==> config.mk <==
export PLATFORM = asap7
export DESIGN_NAME = router_fsm
export DESIGN_NICKNAME = d
export VERILOG_FILES = /design/src/rtl/router_pkg.sv /design/src/rtl/router_fsm.sv
export SDC_FILE = /design/constraint.sdc
export NUM_CORES = 1
export LEC_CHECK = 0
export BUFFER_PORTS_ARGS = -buffer_cell BUFx2_ASAP7_75t_R
export CAP_MARGIN = 20
export CORE_MARGIN = 3
export CORE_UTILIZATION = 47
export CORNER = BC
export CTS_BUF_LIST = BUFx2_ASAP7_75t_R
export DETAILED_ROUTE_END_ITERATION = 7
export GPL_ROUTABILITY_DRIVEN = 0
export HOLD_SLACK_MARGIN = 10.0
export MAX_ROUTING_LAYER = M5
export PLACE_DENSITY = 0.87
export SLEW_MARGIN = 0
export SYNTH_ARGS = -nofsm -noshare
export SYNTH_HDL_FRONTEND = slang
export SYNTH_SLANG_ARGS = --single-unit
export TNS_END_PERCENT = 30
==> constraint.sdc <==
# times in ps, capacitances in fF
create_clock -name clock -period 160 [get_ports clock]
set_clock_uncertainty 5 [all_clocks]
set_input_delay 32 -clock clock [delete_from_list [all_inputs] [get_ports clock]]
set_output_delay 32 -clock clock [all_outputs]
set_load 1 [all_outputs]
==> src/rtl/router_pkg.sv <==
// Shared types and constants for the 1x3 router packet controller.
package router_pkg;

  localparam int ADDR_W    = 2;
  localparam int NUM_PORTS = 3;
  localparam logic [ADDR_W-1:0] ADDR_INVALID = 2'b11;

  // Header byte layout: destination address in the low bits, payload length above it.
  localparam int HDR_ADDR_LSB = 0;
  localparam int HDR_ADDR_MSB = 1;
  localparam int HDR_LEN_LSB  = 2;
  localparam int HDR_LEN_MSB  = 7;

  typedef enum logic [2:0] {
    DECODE_ADDRESS     = 3'd0,
    LOAD_FIRST_DATA    = 3'd1,
    LOAD_DATA          = 3'd2,
    FIFO_FULL_STATE    = 3'd3,
    LOAD_AFTER_FULL    = 3'd4,
    LOAD_PARITY        = 3'd5,
    CHECK_PARITY_ERROR = 3'd6,
    WAIT_TILL_EMPTY    = 3'd7
  } state_e;

  // Payload length carried in a header byte.
  function automatic logic [HDR_LEN_MSB-HDR_LEN_LSB:0] hdr_len(input logic [7:0] hdr);
    return hdr[HDR_LEN_MSB:HDR_LEN_LSB];
  endfunction

endpackage

==> src/rtl/router_fsm.sv <==
// Packet-level controller for the 1x3 router: decodes the header address,
// sequences header/payload/parity loads into the destination FIFO, stalls on
// FIFO full and waits for a busy destination to drain.
//
// state              | meaning
// -------------------+------------------------------------------------
// DECODE_ADDRESS     | idle, looking for a header with a valid address
// LOAD_FIRST_DATA    | header byte loaded into the FIFO
// LOAD_DATA          | payload bytes being written
// FIFO_FULL_STATE    | destination full, source held
// LOAD_AFTER_FULL    | replay the byte held during full
// LOAD_PARITY        | parity byte being written
// CHECK_PARITY_ERROR | clear internal parity/error check registers
// WAIT_TILL_EMPTY    | destination FIFO still draining a previous packet
module router_fsm
  import router_pkg::*;
(
  input  logic       clock,
  input  logic       resetn,
  input  logic       pkt_valid,
  input  logic [1:0] data_in,
  input  logic       parity_done,
  input  logic       low_pkt_valid,
  input  logic       fifo_full,
  input  logic       fifo_empty_0,
  input  logic       fifo_empty_1,
  input  logic       fifo_empty_2,
  input  logic       soft_reset_0,
  input  logic       soft_reset_1,
  input  logic       soft_reset_2,
  output logic       busy,
  output logic       detect_add,
  output logic       lfd_state,
  output logic       ld_state,
  output logic       laf_state,
  output logic       full_state,
  output logic       write_enb_reg,
  output logic       rst_int_reg
);

  state_e              state_q, state_d;
  logic [ADDR_W-1:0]   addr_q, addr_d;
  logic [ADDR_W-1:0]   hdr_addr;
  logic                hdr_ok;
  // Extra top bit pads the vectors to 2^ADDR_W so any 2-bit index is in range.
  logic [NUM_PORTS:0]  empty_v;
  logic [NUM_PORTS:0]  soft_v;

  assign hdr_addr = data_in[HDR_ADDR_MSB:HDR_ADDR_LSB];
  assign hdr_ok   = pkt_valid && (hdr_addr != ADDR_INVALID);
  assign empty_v  = {1'b0, fifo_empty_2, fifo_empty_1, fifo_empty_0};
  assign soft_v   = {1'b0, soft_reset_2, soft_reset_1, soft_reset_0};

  // State and latched destination address.
  always_ff @(posedge clock or negedge resetn) begin
    if (!resetn) begin
      state_q <= DECODE_ADDRESS;
      addr_q  <= '0;
    end else begin
      state_q <= state_d;
      addr_q  <= addr_d;
    end
  end

  // Next state and address latch; a soft reset of the addressed port wins over everything.
  always_comb begin
    state_d = state_q;
    addr_d  = addr_q;
    if (state_q != DECODE_ADDRESS && soft_v[addr_q]) begin
      state_d = DECODE_ADDRESS;
    end else begin
      unique case (state_q)
        DECODE_ADDRESS: begin
          if (hdr_ok) begin
            addr_d  = hdr_addr;
            state_d = empty_v[hdr_addr] ? LOAD_FIRST_DATA : WAIT_TILL_EMPTY;
          end
        end
        LOAD_FIRST_DATA: state_d = LOAD_DATA;
        LOAD_DATA: begin
          if (fifo_full)       state_d = FIFO_FULL_STATE;
          else if (!pkt_valid) state_d = LOAD_PARITY;
        end
        FIFO_FULL_STATE: begin
          if (!fifo_full) state_d = LOAD_AFTER_FULL;
        end
        LOAD_AFTER_FULL: begin
          if (parity_done)        state_d = DECODE_ADDRESS;
          else if (low_pkt_valid) state_d = LOAD_PARITY;
          else                    state_d = LOAD_DATA;
        end
        LOAD_PARITY: state_d = CHECK_PARITY_ERROR;
        CHECK_PARITY_ERROR: state_d = fifo_full ? FIFO_FULL_STATE : DECODE_ADDRESS;
        WAIT_TILL_EMPTY: begin
          if (empty_v[addr_q]) state_d = LOAD_FIRST_DATA;
        end
        default: state_d = DECODE_ADDRESS;
      endcase
    end
  end

  // Moore output decode from the registered state.
  always_comb begin
    busy          = 1'b0;
    detect_add    = 1'b0;
    lfd_state     = 1'b0;
    ld_state      = 1'b0;
    laf_state     = 1'b0;
    full_state    = 1'b0;
    write_enb_reg = 1'b0;
    rst_int_reg   = 1'b0;
    unique case (state_q)
      DECODE_ADDRESS:  detect_add = 1'b1;
      LOAD_FIRST_DATA: begin lfd_state = 1'b1; busy = 1'b1; end
      LOAD_DATA:       begin ld_state = 1'b1; write_enb_reg = 1'b1; end
      FIFO_FULL_STATE: begin full_state = 1'b1; busy = 1'b1; end
      LOAD_AFTER_FULL: begin laf_state = 1'b1; busy = 1'b1; write_enb_reg = 1'b1; end
      LOAD_PARITY:     begin busy = 1'b1; write_enb_reg = 1'b1; end
      CHECK_PARITY_ERROR: begin rst_int_reg = 1'b1; busy = 1'b1; end
      WAIT_TILL_EMPTY: busy = 1'b1;
      default:         detect_add = 1'b1;
    endcase
  end

endmodule

Yosys cells after proc, flatten, opt, wreduce, memory -nomap -nowiden
Index checks and enable logic that the tools add are counted.

operators by class
  add/subtract/negate cells = 0
  $mul = 0
  div/mod/pow operators = 0
  order comparisons = 2
  eq/ne operators = 12
  shift-type cells = 0
  muxes and demuxes = 25
  bitwise operators = 1
  reductions and logical operators = 8

operator list
  operator                                            count
  two-way mux 3 bit                                   9
  case mux 3 bit (8 select lines)                     1
  == test 3 bit, second input constant                4
  two-way mux 1 bit                                   11
  inequality test 3 bit, second input constant        3
  binary-select mux 1 bit (select 2 bit)              3
  == test 3 x 2 -> 1 bit, second input constant       2
  < comparator 2 x 3 -> 1 bit, second input constant  2
  OR reduction 6 bit                                  1
  inequality test 4 bit, second input constant        1
  AND reduction 4 bit                                 1
  == test 3 x 1 -> 1 bit, second input constant       1
  logical NOT 3 bit                                   1
  AND reduction 3 bit                                 1
  nonzero test 3 bit                                  1
  OR reduction 3 bit                                  1
  logical AND 1 bit                                   2
  two-way mux 2 bit                                   1
  inequality test 2 bit, second input constant        1
  NOT 1 bit                                           1

word-level totals
  bits in registers = 5
  bits in latches = 0
  memory bits (writable) = 0
  memory bits (read-only) = 0
  input bits = 14
  output and inout bits = 8
  word-level logic and storage cells = 50
  memories = 0

Longest topological paths before layout
Gate-level depths: netlist (run 1).

  word-level depth = 6
  mapped depth = 7
  gate-level depth less buffers = 5

Worst setup path after synthesis (run 1)
Ideal clock, no wire load.

  path kind = register to register
  start point = reg state_q[2]
  end point = reg state_q[0]
  setup time = 5.2 ps
  arrival = 167.4 ps
  required time = 149.8 ps
  setup slack = -17.6 ps
  stages on the path, launching flop included = 6
  buffers on the path = 1
  clock period less this slack = 177.6 ps
  cells stage by stage = DFFASRHQNx1 -> BUFx3 -> AND3x2 -> AO222x2 -> OA211x2 -> AO21x2

between the ends
  cells in the longest elaborated chain, start to end = 4
  elaborated cells between the ends (all ways) = 17
  classes of those cells = 11 x eq/ne; 2 x mux; 4 x reduce/logical

RTL lines
  element                                                                   RTL line          source
  start, declared                                                           router_fsm.sv:41  state_e state_q, state_d;
  start signal, assigned                                                    router_fsm.sv:60  state_q <= state_d;
  nonzero test 3 bit                                                        router_fsm.sv:69  if (state_q != DECODE_ADDRESS && soft_v[addr_q]) begin
  logical AND 1 bit                                                         router_fsm.sv:69
  inequality test 4 bit (no line) or inequality test 3 bit (tied branches)  --
  AND reduction 4 bit (no line)                                             --

Several ways; a longest one is shown, not always the timed one.
A chain may end at the register's enable or synchronous reset.

Worst setup path after layout (run 1)
  start point = reg state_q[2]
  end point = out write_enb_reg

between the ends
  cells in the longest elaborated chain, start to end = 3
  elaborated cells between the ends (all ways) = 5
  classes of those cells = 3 x eq/ne; 1 x mux; 1 x reduce/logical

RTL lines
  element                                                  RTL line           source
  == test 3 bit or == test 3 x 2 -> 1 bit (tied branches)  router_fsm.sv:112  unique case (state_q)
  OR reduction 3 bit (no line) *                           --
  two-way mux 1 bit *                                      router_fsm.sv:112
  end, declared                                            router_fsm.sv:37   output logic write_enb_reg,

Mark *: on every way between the ends. The rest lies on a longest branch, timed or not.

==> impl_metrics.ini, run 1 <==
[outcome]
status = complete, but fails checks
violations = negative setup slack

[cts]
clk_latency_ps = 28
numCtsBuffers = 3
root_buffer = BUFx2
clkSinkCount = 5
tritoncts = done
htreeDepth = 1
clkTransAtPathRegs_ps = 12
cts.path.max_buffers = 2

[setup_path]
arrival_ps = 158
r2r_start = state_q[2]$_DFFE_PN0P_
r2r_cells = 7
cp.required_ps = 123
crit_top_cell = BUFx3
crit_buf_inv = 3
cp_slowest_stage_delay_ps = 49
rrSetupSlack_ps = -31
slowest_stage = DFFASRHQNx1
start_kind = flop
worstReg2RegEnd = state_q[0]$_DFFE_PN0P_
path_cells = BUFx3, NAND2x2, NOR2x2, BUFx3, AO21x1, BUFx3
crit_path_max_fanout = 4
cpLargestDelayFamily = flip-flops
end_kind = output pin
crit_type = flop to output pin
crit_start = state_q[2]$_DFFE_PN0P_

[sta]
fin_crit_sh_pct = 122
slew_headroom_pct = 86.0
setup_viol = 11
rsz0062_at_grt = true
hold_slack_ps = 15.1
setup_ws_ps = -34.9
clock.fmax_mhz = 5130
tightest_slew_ps = 44.9
period_needed_ps = 195
slew_viol_final = 0
hold_viol = 0

[global_route]
grt.total_usage_pct = 4.02
grt_pass1_wl_um = 400
overflow = 0
grt_max_degree = 7
grt_pass1_vias = 827

[logic_synthesis]
netlist_instances = 75
ys_types = 25
synthFlopType = DFFASRHQNx1
synth.avg_cell_area_um2 = 0.114
netlist_area_um2 = 8.52
synth_seq_cells = 5
synthArstFlopShare_pct = 100
ys_seq_area_share_pct = 22.3
yosys_warnings = 1

[floorplanning]
pin_count = 22
num_rows = 14
initial_core_util_pct = 53.5
die_x_um = 10.3
coreArea_um2 = 15.9
chipHeight_um = 10.3
die_area_um2 = 105

[routing]
remaining_drc_errors = 0
wl_um = 263
wl_m4_um = 54
ant_nets = 0
via_per_inst = 5.69
firstDrtPassIters = 2
drt_iter0_markers = 17
wl_m2_um = 71
vias = 877
wl_per_cell_um = 1.71
routed-wl-m3_um = 120

[min_path]
hp-class = primary input to async pin

[place]
dp_hpwl_um = 233
postPlaceCellArea_um2 = 12.4
portBuffers = 21
dpl.cell_count = 145

[flow_run]
cap_violations = 0

[power_and_ir_drop]
powerDensity_nw_per_um2 = 59200
ir_drop_v = 0.0157
p_leak_nw = 8.33

[finish]
seqCellArea_um2 = 1.90
area_growth_syn_to_layout_pct = 58.7
antenna_cells = 0
fin_cells = 154
drive_above_1_share_pct = 61.9
fillers = 67
design_area_um2 = 13.5
multi_input_area_um2 = 5.79
finalNetCount = 141
## kinds of logic (layout without fill, tap and decap cells)
kind of cell	count (synthesis)	count (layout)	synth area share (%)
and+or+nand+nor	30	30	32.7
DFF	5	5	22.3
xor gates and xnor gates	1	1	1.88
other	1	5	0.514
buffers and inverters	13	60	11.1
AOI/OAI and AO/OA	25	25	31.5
## timing repair
item,in CTS,in global routing
setup buffers,3,0
gates resized for setup,10,0
setup endpoints to repair,11,11
pin swaps,5,1
hold buffers,2,0
hold endpoints to repair,5,0
## per-stage QoR
step / utilization [%] / power (mW) / setup TNS (ps) / setup WS (ps)
after global placement: 77.9 / 0.681 / -39.9 / -13.2
after floorplan: - / 0.518 / -45.1 / -16.5
final: 84.9 / 0.800 / -250 / -34.9
after detailed placement: 77.9 / 0.695 / -50.8 / -15.8
after CTS: 84.9 / 0.801 / -251 / -35.6
after global routing: 84.9 / 0.827 / -297 / -41.1
## final cells by class
| type | instances | area share, % |
|---|---|---|
| clock buffer | 3 | 1.62 |
| multi-input combinational | 56 | 42.8 |
| tie | 5 | 1.62 |
| sequential | 5 | 14.0 |
| tap | 28 | 6.04 |
| clock inverter | 1 | 0.431 |
| timing repair buffer | 47 | 30.1 |
| inverter | 9 | 3.34 |
## flip-flops by register name, indices dropped and copies added, names as in the netlist
name / cells
addr_q: 2
state_q: 3
## metal layers
layer	up-vias	GRT usage [%]	share of wire, %
M1	354	-	-
M2	439	5.30	27
M3	74	5.85	46
M4	10	2.16	21
M5	0	1.94	6.1
M6	0	-	0
M7	-	-	0
## worst max-delay path by stage
stage,to,slack [ps],cells past startpoint
after floorplan,state_q[0]$_DFFE_PN0P_,-17,5
after global placement,state_q[2]$_DFFE_PN0P_,-13,6
after detailed placement,state_q[2]$_DFFE_PN0P_,-16,6
after CTS,write_enb_reg,-36,6
after global routing,write_enb_reg,-41,6
final,write_enb_reg,-35,6
## where the power goes
part,internal (mW),switching (mW),leakage (nW)
combinational,0.376,0.261,7.58
sequential,0.0853,0.0278,0.581
clock,0.0269,0.0238,0.163
## synthesized netlist by cell type (all sizes together), types with 2 or more instances
master	instances	share of area, %
AND2	5	5.1
AND3	7	7.5
AO21	10	10
BUF	4	6.2
DFFASRHQN	5	22
INV	9	5.0
NAND2	7	7.9
NOR2	3	3.8
OA21	5	6.0
OA211	4	5.5
OAI21	3	4.1
OR2	2	2.1
OR3	5	5.1
## tightest hold or removal path, cell delays in order
cell	delay, ps
BUFx2	10
BUFx2	11
BUFx2	17
## cell usage in the layout, fill, tap and decap left out, types with 6 or more instances in the layout
cell type | netlist | final
INVx1 | 7 | 6
AO21x1 | 9 | 9
BUFx3 | 1 | 24
NAND2x1 | 6 | 6
BUFx2 | 0 | 22
No activity file was read; power rests on OpenSTA's default activity.
==> run 2, diff against run 1 <==
- CORE_MARGIN: 3 -> 1
==> impl_metrics.ini, run 2 (same netlist as run 1, synthesis figures left out) <==
[floorplanning]
die_x_um = 6.26
num_rows = 15
die_area_um2 = 39.1
initial_core_util_pct = 49.9
coreArea_um2 = 17.1
pin_count = 22
chipHeight_um = 6.26

[finish]
antenna_cells = 0
finalNetCount = 140
layout_commonest_cell = BUFx3
largest_reg_flops = 3
regMostFlops = state_q
fin_util_pct = 78.7
drive_above_1_share_pct = 61.6
final_cell_mix = 25 x BUFx3, 21 x BUFx2, 9 x AO21x1, 6 x INVx1, 6 x NAND2x1
reg_top3 = state_q (3), addr_q (2)
area_growth_syn_to_layout_pct = 57.7

[routing]
ant_nets = 0
routed-wl-m3_um = 98
drt_iter0_markers = 15
wl_um = 194
remaining_drc_errors = 0
vias = 844
firstDrtPassIters = 2
via_per_inst = 5.45
wl_per_cell_um = 1.25
wl_m4_um = 14
wl_m2_um = 72

[cts]
root_buffer = BUFx2
numCtsBuffers = 3
clk_latency_ps = 26
cts.path.max_buffers = 2
clkTransAtPathRegs_ps = 9
htreeDepth = 1
clkSinkCount = 5
tritoncts = done

[outcome]
status = complete, but fails checks
violations = negative setup slack

[setup_path]
rrSetupSlack_ps = -22
end_kind = output pin
crit_path_max_fanout = 4
arrival_ps = 153
start_kind = flop
worstReg2RegEnd = state_q[0]$_DFFE_PN0P_
crit_start = state_q[0]$_DFFE_PN0P_
r2r_start = state_q[2]$_DFFE_PN0P_
cp.required_ps = 123
r2r_cells = 7
crit_type = flop to output pin

[global_route]
grt_max_degree = 7
grt_pass1_wl_um = 347
overflow = 0
grt_pass1_vias = 857
grt.total_usage_pct = 9.49

[sta]
setup_viol = 10
tightest_slew_ps = 39.0
slew_headroom_pct = 87.8
slew_viol_final = 0
setup_ws_ps = -29.7
hold_slack_ps = 18.0
hold_viol = 0
rsz0062_at_grt = true
period_needed_ps = 190
clock.fmax_mhz = 5270
fin_crit_sh_pct = 119

[power_and_ir_drop]
p_leak_nw = 8.20
powerDensity_nw_per_um2 = 58300
ir_drop_v = 0.0159

[place]
portBuffers = 21
dp_slack_ps = -13.5
dp_hpwl_um = 159

[flow_run]
cap_violations = 0

[min_path]
hp-class = primary input to async pin
-- run 2: cell types whose count changed in the layout (fill, tap and decap cells not counted) --
| cell | change |
|---|---|
| AND3x4 | -1 |
| INVx2 | -1 |
| AND3x2 | +1 |
| BUFx3 | +1 |
| BUFx2 | -1 |
-- run 2: report_power, final --
group | total, mW | switching (mW) | internal, mW
Sequential | 0.110 | 0.0244 | 0.0855
Clock | 0.0524 | 0.0197 | 0.0327
Combinational | 0.621 | 0.251 | 0.369
-- run 2: how the worst max path moves through the flow --
stage	cells after the start	slack, ps	endpoint
final	6	-30	lfd_state
after detailed placement	6	-14	state_q[2]$_DFFE_PN0P_
after CTS	6	-29	write_enb_reg
after global placement	5	-11	state_q[0]$_DFFE_PN0P_
after floorplan	5	-17	state_q[0]$_DFFE_PN0P_
after global routing	6	-33	lfd_state
-- run 2: layout make-up --
type,count,area (um^2)
fill,89,3.63
clock buffer,4,0.292
inverter,9,0.452
timing repair buffer,46,4.01
multi-input combinational,56,5.69
tap,30,0.875
tie,5,0.219
sequential,5,1.90
-- run 2: per-stage QoR --
stage / power (mW) / TNS (ps) / cells / area (um^2)
after floorplan: 0.518 / -45.1 / 79 / 8.69
after global placement: 0.651 / -35.0 / 145 / 12.2
after detailed placement: 0.659 / -45.1 / 145 / 12.2
after CTS: 0.778 / -194 / 155 / 13.4
after global routing: 0.813 / -238 / 155 / 13.4
final: 0.783 / -195 / 155 / 13.4
-- run 2: per-layer routing --
layer  part of all wire [%]  track usage, %
M2                       37            14.7
M3                       51            15.2
M4                      7.2            2.67
M5                      4.6            2.85
M6                        0               -
M7                        0               -
-- run 2: what timing repair did --
action,CTS,global route
hold buffers,2,0
resized for setup,11,2
setup buffers,5,0
setup endpoints to repair,10,10
endpoints found under the hold margin,5,0
pin swaps,5,0
-- run 2: worst max-delay path, cell delays in order (launching register included) --
cell,delay (ps)
DFFASRHQNx1,46
BUFx3,21
INVx3,7
BUFx6f,12
BUFx6f,10
AND3x1,17
BUFx3,13
==> run 3, diff against run 2 <==
- CORE_UTILIZATION: 47 -> 50
- PLACE_DENSITY: 0.87 -> 0.9
- clock period: 160 -> 190 ps (I/O delays scaled with it)
==> impl_metrics.ini, run 3 (same netlist as run 1, synthesis figures left out) <==
[outcome]
status = complete, but fails checks
violations = negative setup slack

[global_route]
grt.total_usage_pct = 8.87
grt_pass1_wl_um = 316
grt_pass1_vias = 783
grt_max_degree = 11
overflow = 0

[setup_path]
crit_type = flop to output pin
cp.required_ps = 147
start_kind = flop
crit_path_max_fanout = 4
end_kind = output pin
arrival_ps = 151

[finish]
largest_reg_flops = 3
regMostFlops = state_q
fillers = 97
antenna_cells = 0
layout_commonest_cell = BUFx2
final_cell_mix = 23 x BUFx2, 9 x AO21x1, 9 x BUFx3, 7 x INVx1, 6 x NAND2x1
drive_above_1_share_pct = 55.5
area_growth_syn_to_layout_pct = 39.9
finalNetCount = 125
fin_util_pct = 77.8
reg_top3 = state_q (3), addr_q (2)

[floorplanning]
num_rows = 14
die_x_um = 6.13
initial_core_util_pct = 55.6
pin_count = 22
chipHeight_um = 6.13
coreArea_um2 = 15.3
die_area_um2 = 37.5

[cts]
clkTransAtPathRegs_ps = 9
numCtsBuffers = 3
clk_latency_ps = 27
root_buffer = BUFx2
htreeDepth = 1
cts.path.max_buffers = 2
tritoncts = done
clkSinkCount = 5

[power_and_ir_drop]
total_power_mw = 0.588
powerDensity_nw_per_um2 = 49400
ir_drop_v = 0.0112
p_leak_nw = 6.99

[sta]
setup_ws_ps = -3.69
tightest_slew_ps = 45.5
slew_viol_final = 0
hold_viol = 0
rsz0062_at_grt = true
period_needed_ps = 194
clock.fmax_mhz = 5160
fin_crit_sh_pct = 102
hold_slack_ps = 12.1
slew_headroom_pct = 85.8
setup_viol = 3

[min_path]
hp-class = primary input to async pin

[place]
portBuffers = 21
dp_hpwl_um = 155

[flow_run]
cap_violations = 0

[routing]
firstDrtPassIters = 2
drt_iter0_markers = 20
vias = 809
via_per_inst = 5.86
wl_per_cell_um = 1.39
ant_nets = 0
remaining_drc_errors = 0
wl_um = 192
[run 3: cell types whose count changed in the layout (fill, tap and decap cells not counted), sizes merged]
cell,change
BUF,-15
[run 3: worst paths after layout]
check / from / to / slack (ps) / cells past startpoint
max: state_q[0]$_DFFE_PN0P_ / lfd_state / -4 / 5
min: resetn / state_q[1]$_DFFE_PN0P_ / 12 / 2
max reg2reg: state_q[0]$_DFFE_PN0P_ / state_q[0]$_DFFE_PN0P_ / -3 / 8
min reg2reg: addr_q[1]$_DFFE_PN0P_ / addr_q[1]$_DFFE_PN0P_ / 53 / 2
max in group asynchronous: resetn / addr_q[0]$_DFFE_PN0P_ / 157 / 2
min in group clock: data_in[0] / addr_q[0]$_DFFE_PN0P_ / 27 / 2
[run 3: worst max-delay path, cell delays in order (launching register included)]
cell         delay, ps
DFFASRHQNx1         53
BUFx3               23
INVx3                7
BUFx6f              11
AND3x1              16
BUFx3               13
[run 3: final cells by class]
class	count	area [um^2]	area share [%]
Multi-Input combinational cell	56	5.64	47.4
Timing Repair Buffer	31	2.61	21.9
Sequential cell	5	1.90	15.9
Tap cell	28	0.816	6.85
Inverter	9	0.437	3.67
Clock buffer	4	0.292	2.45
Tie cell	5	0.219	1.84
[run 3: what timing repair did]
item | 4_1_cts | 5_1_grt
hold buffers | 1 | 0
endpoints found under the setup margin | 4 | 9
gates resized for setup | 2 | 5
endpoints found under the hold margin | 5 | 0
setup buffers | 2 | 2
pin swaps | 1 | 2
[run 3: power breakdown]
part           internal (mW)  switching, mW  total, mW
Clock                 0.0276         0.0169     0.0445
Combinational          0.256          0.184      0.440
Sequential            0.0721         0.0315      0.104
[run 3: metrics by stage]
stage	instances	instance area [um^2]	setup WS [ps]	setup TNS [ps]
floorplan	79	8.69	12.4	0
global placement	129	11.0	6.39	0
detailed placement	129	11.0	4.48	0
CTS	136	11.6	-5.75	-18.4
global route	138	11.9	-8.64	-33.7
finish	138	11.9	-3.69	-7.12
[run 3: layer usage]
metal | routed length (um) | GRT usage [%] | up-vias
M1 | - | - | 322
M2 | 68 | 14.7 | 420
M3 | 94 | 13.6 | 58
M4 | 20 | 2.48 | 9
M5 | 9 | 2.43 | 0
M6 | 0 | - | 0
M7 | 0 | - | -
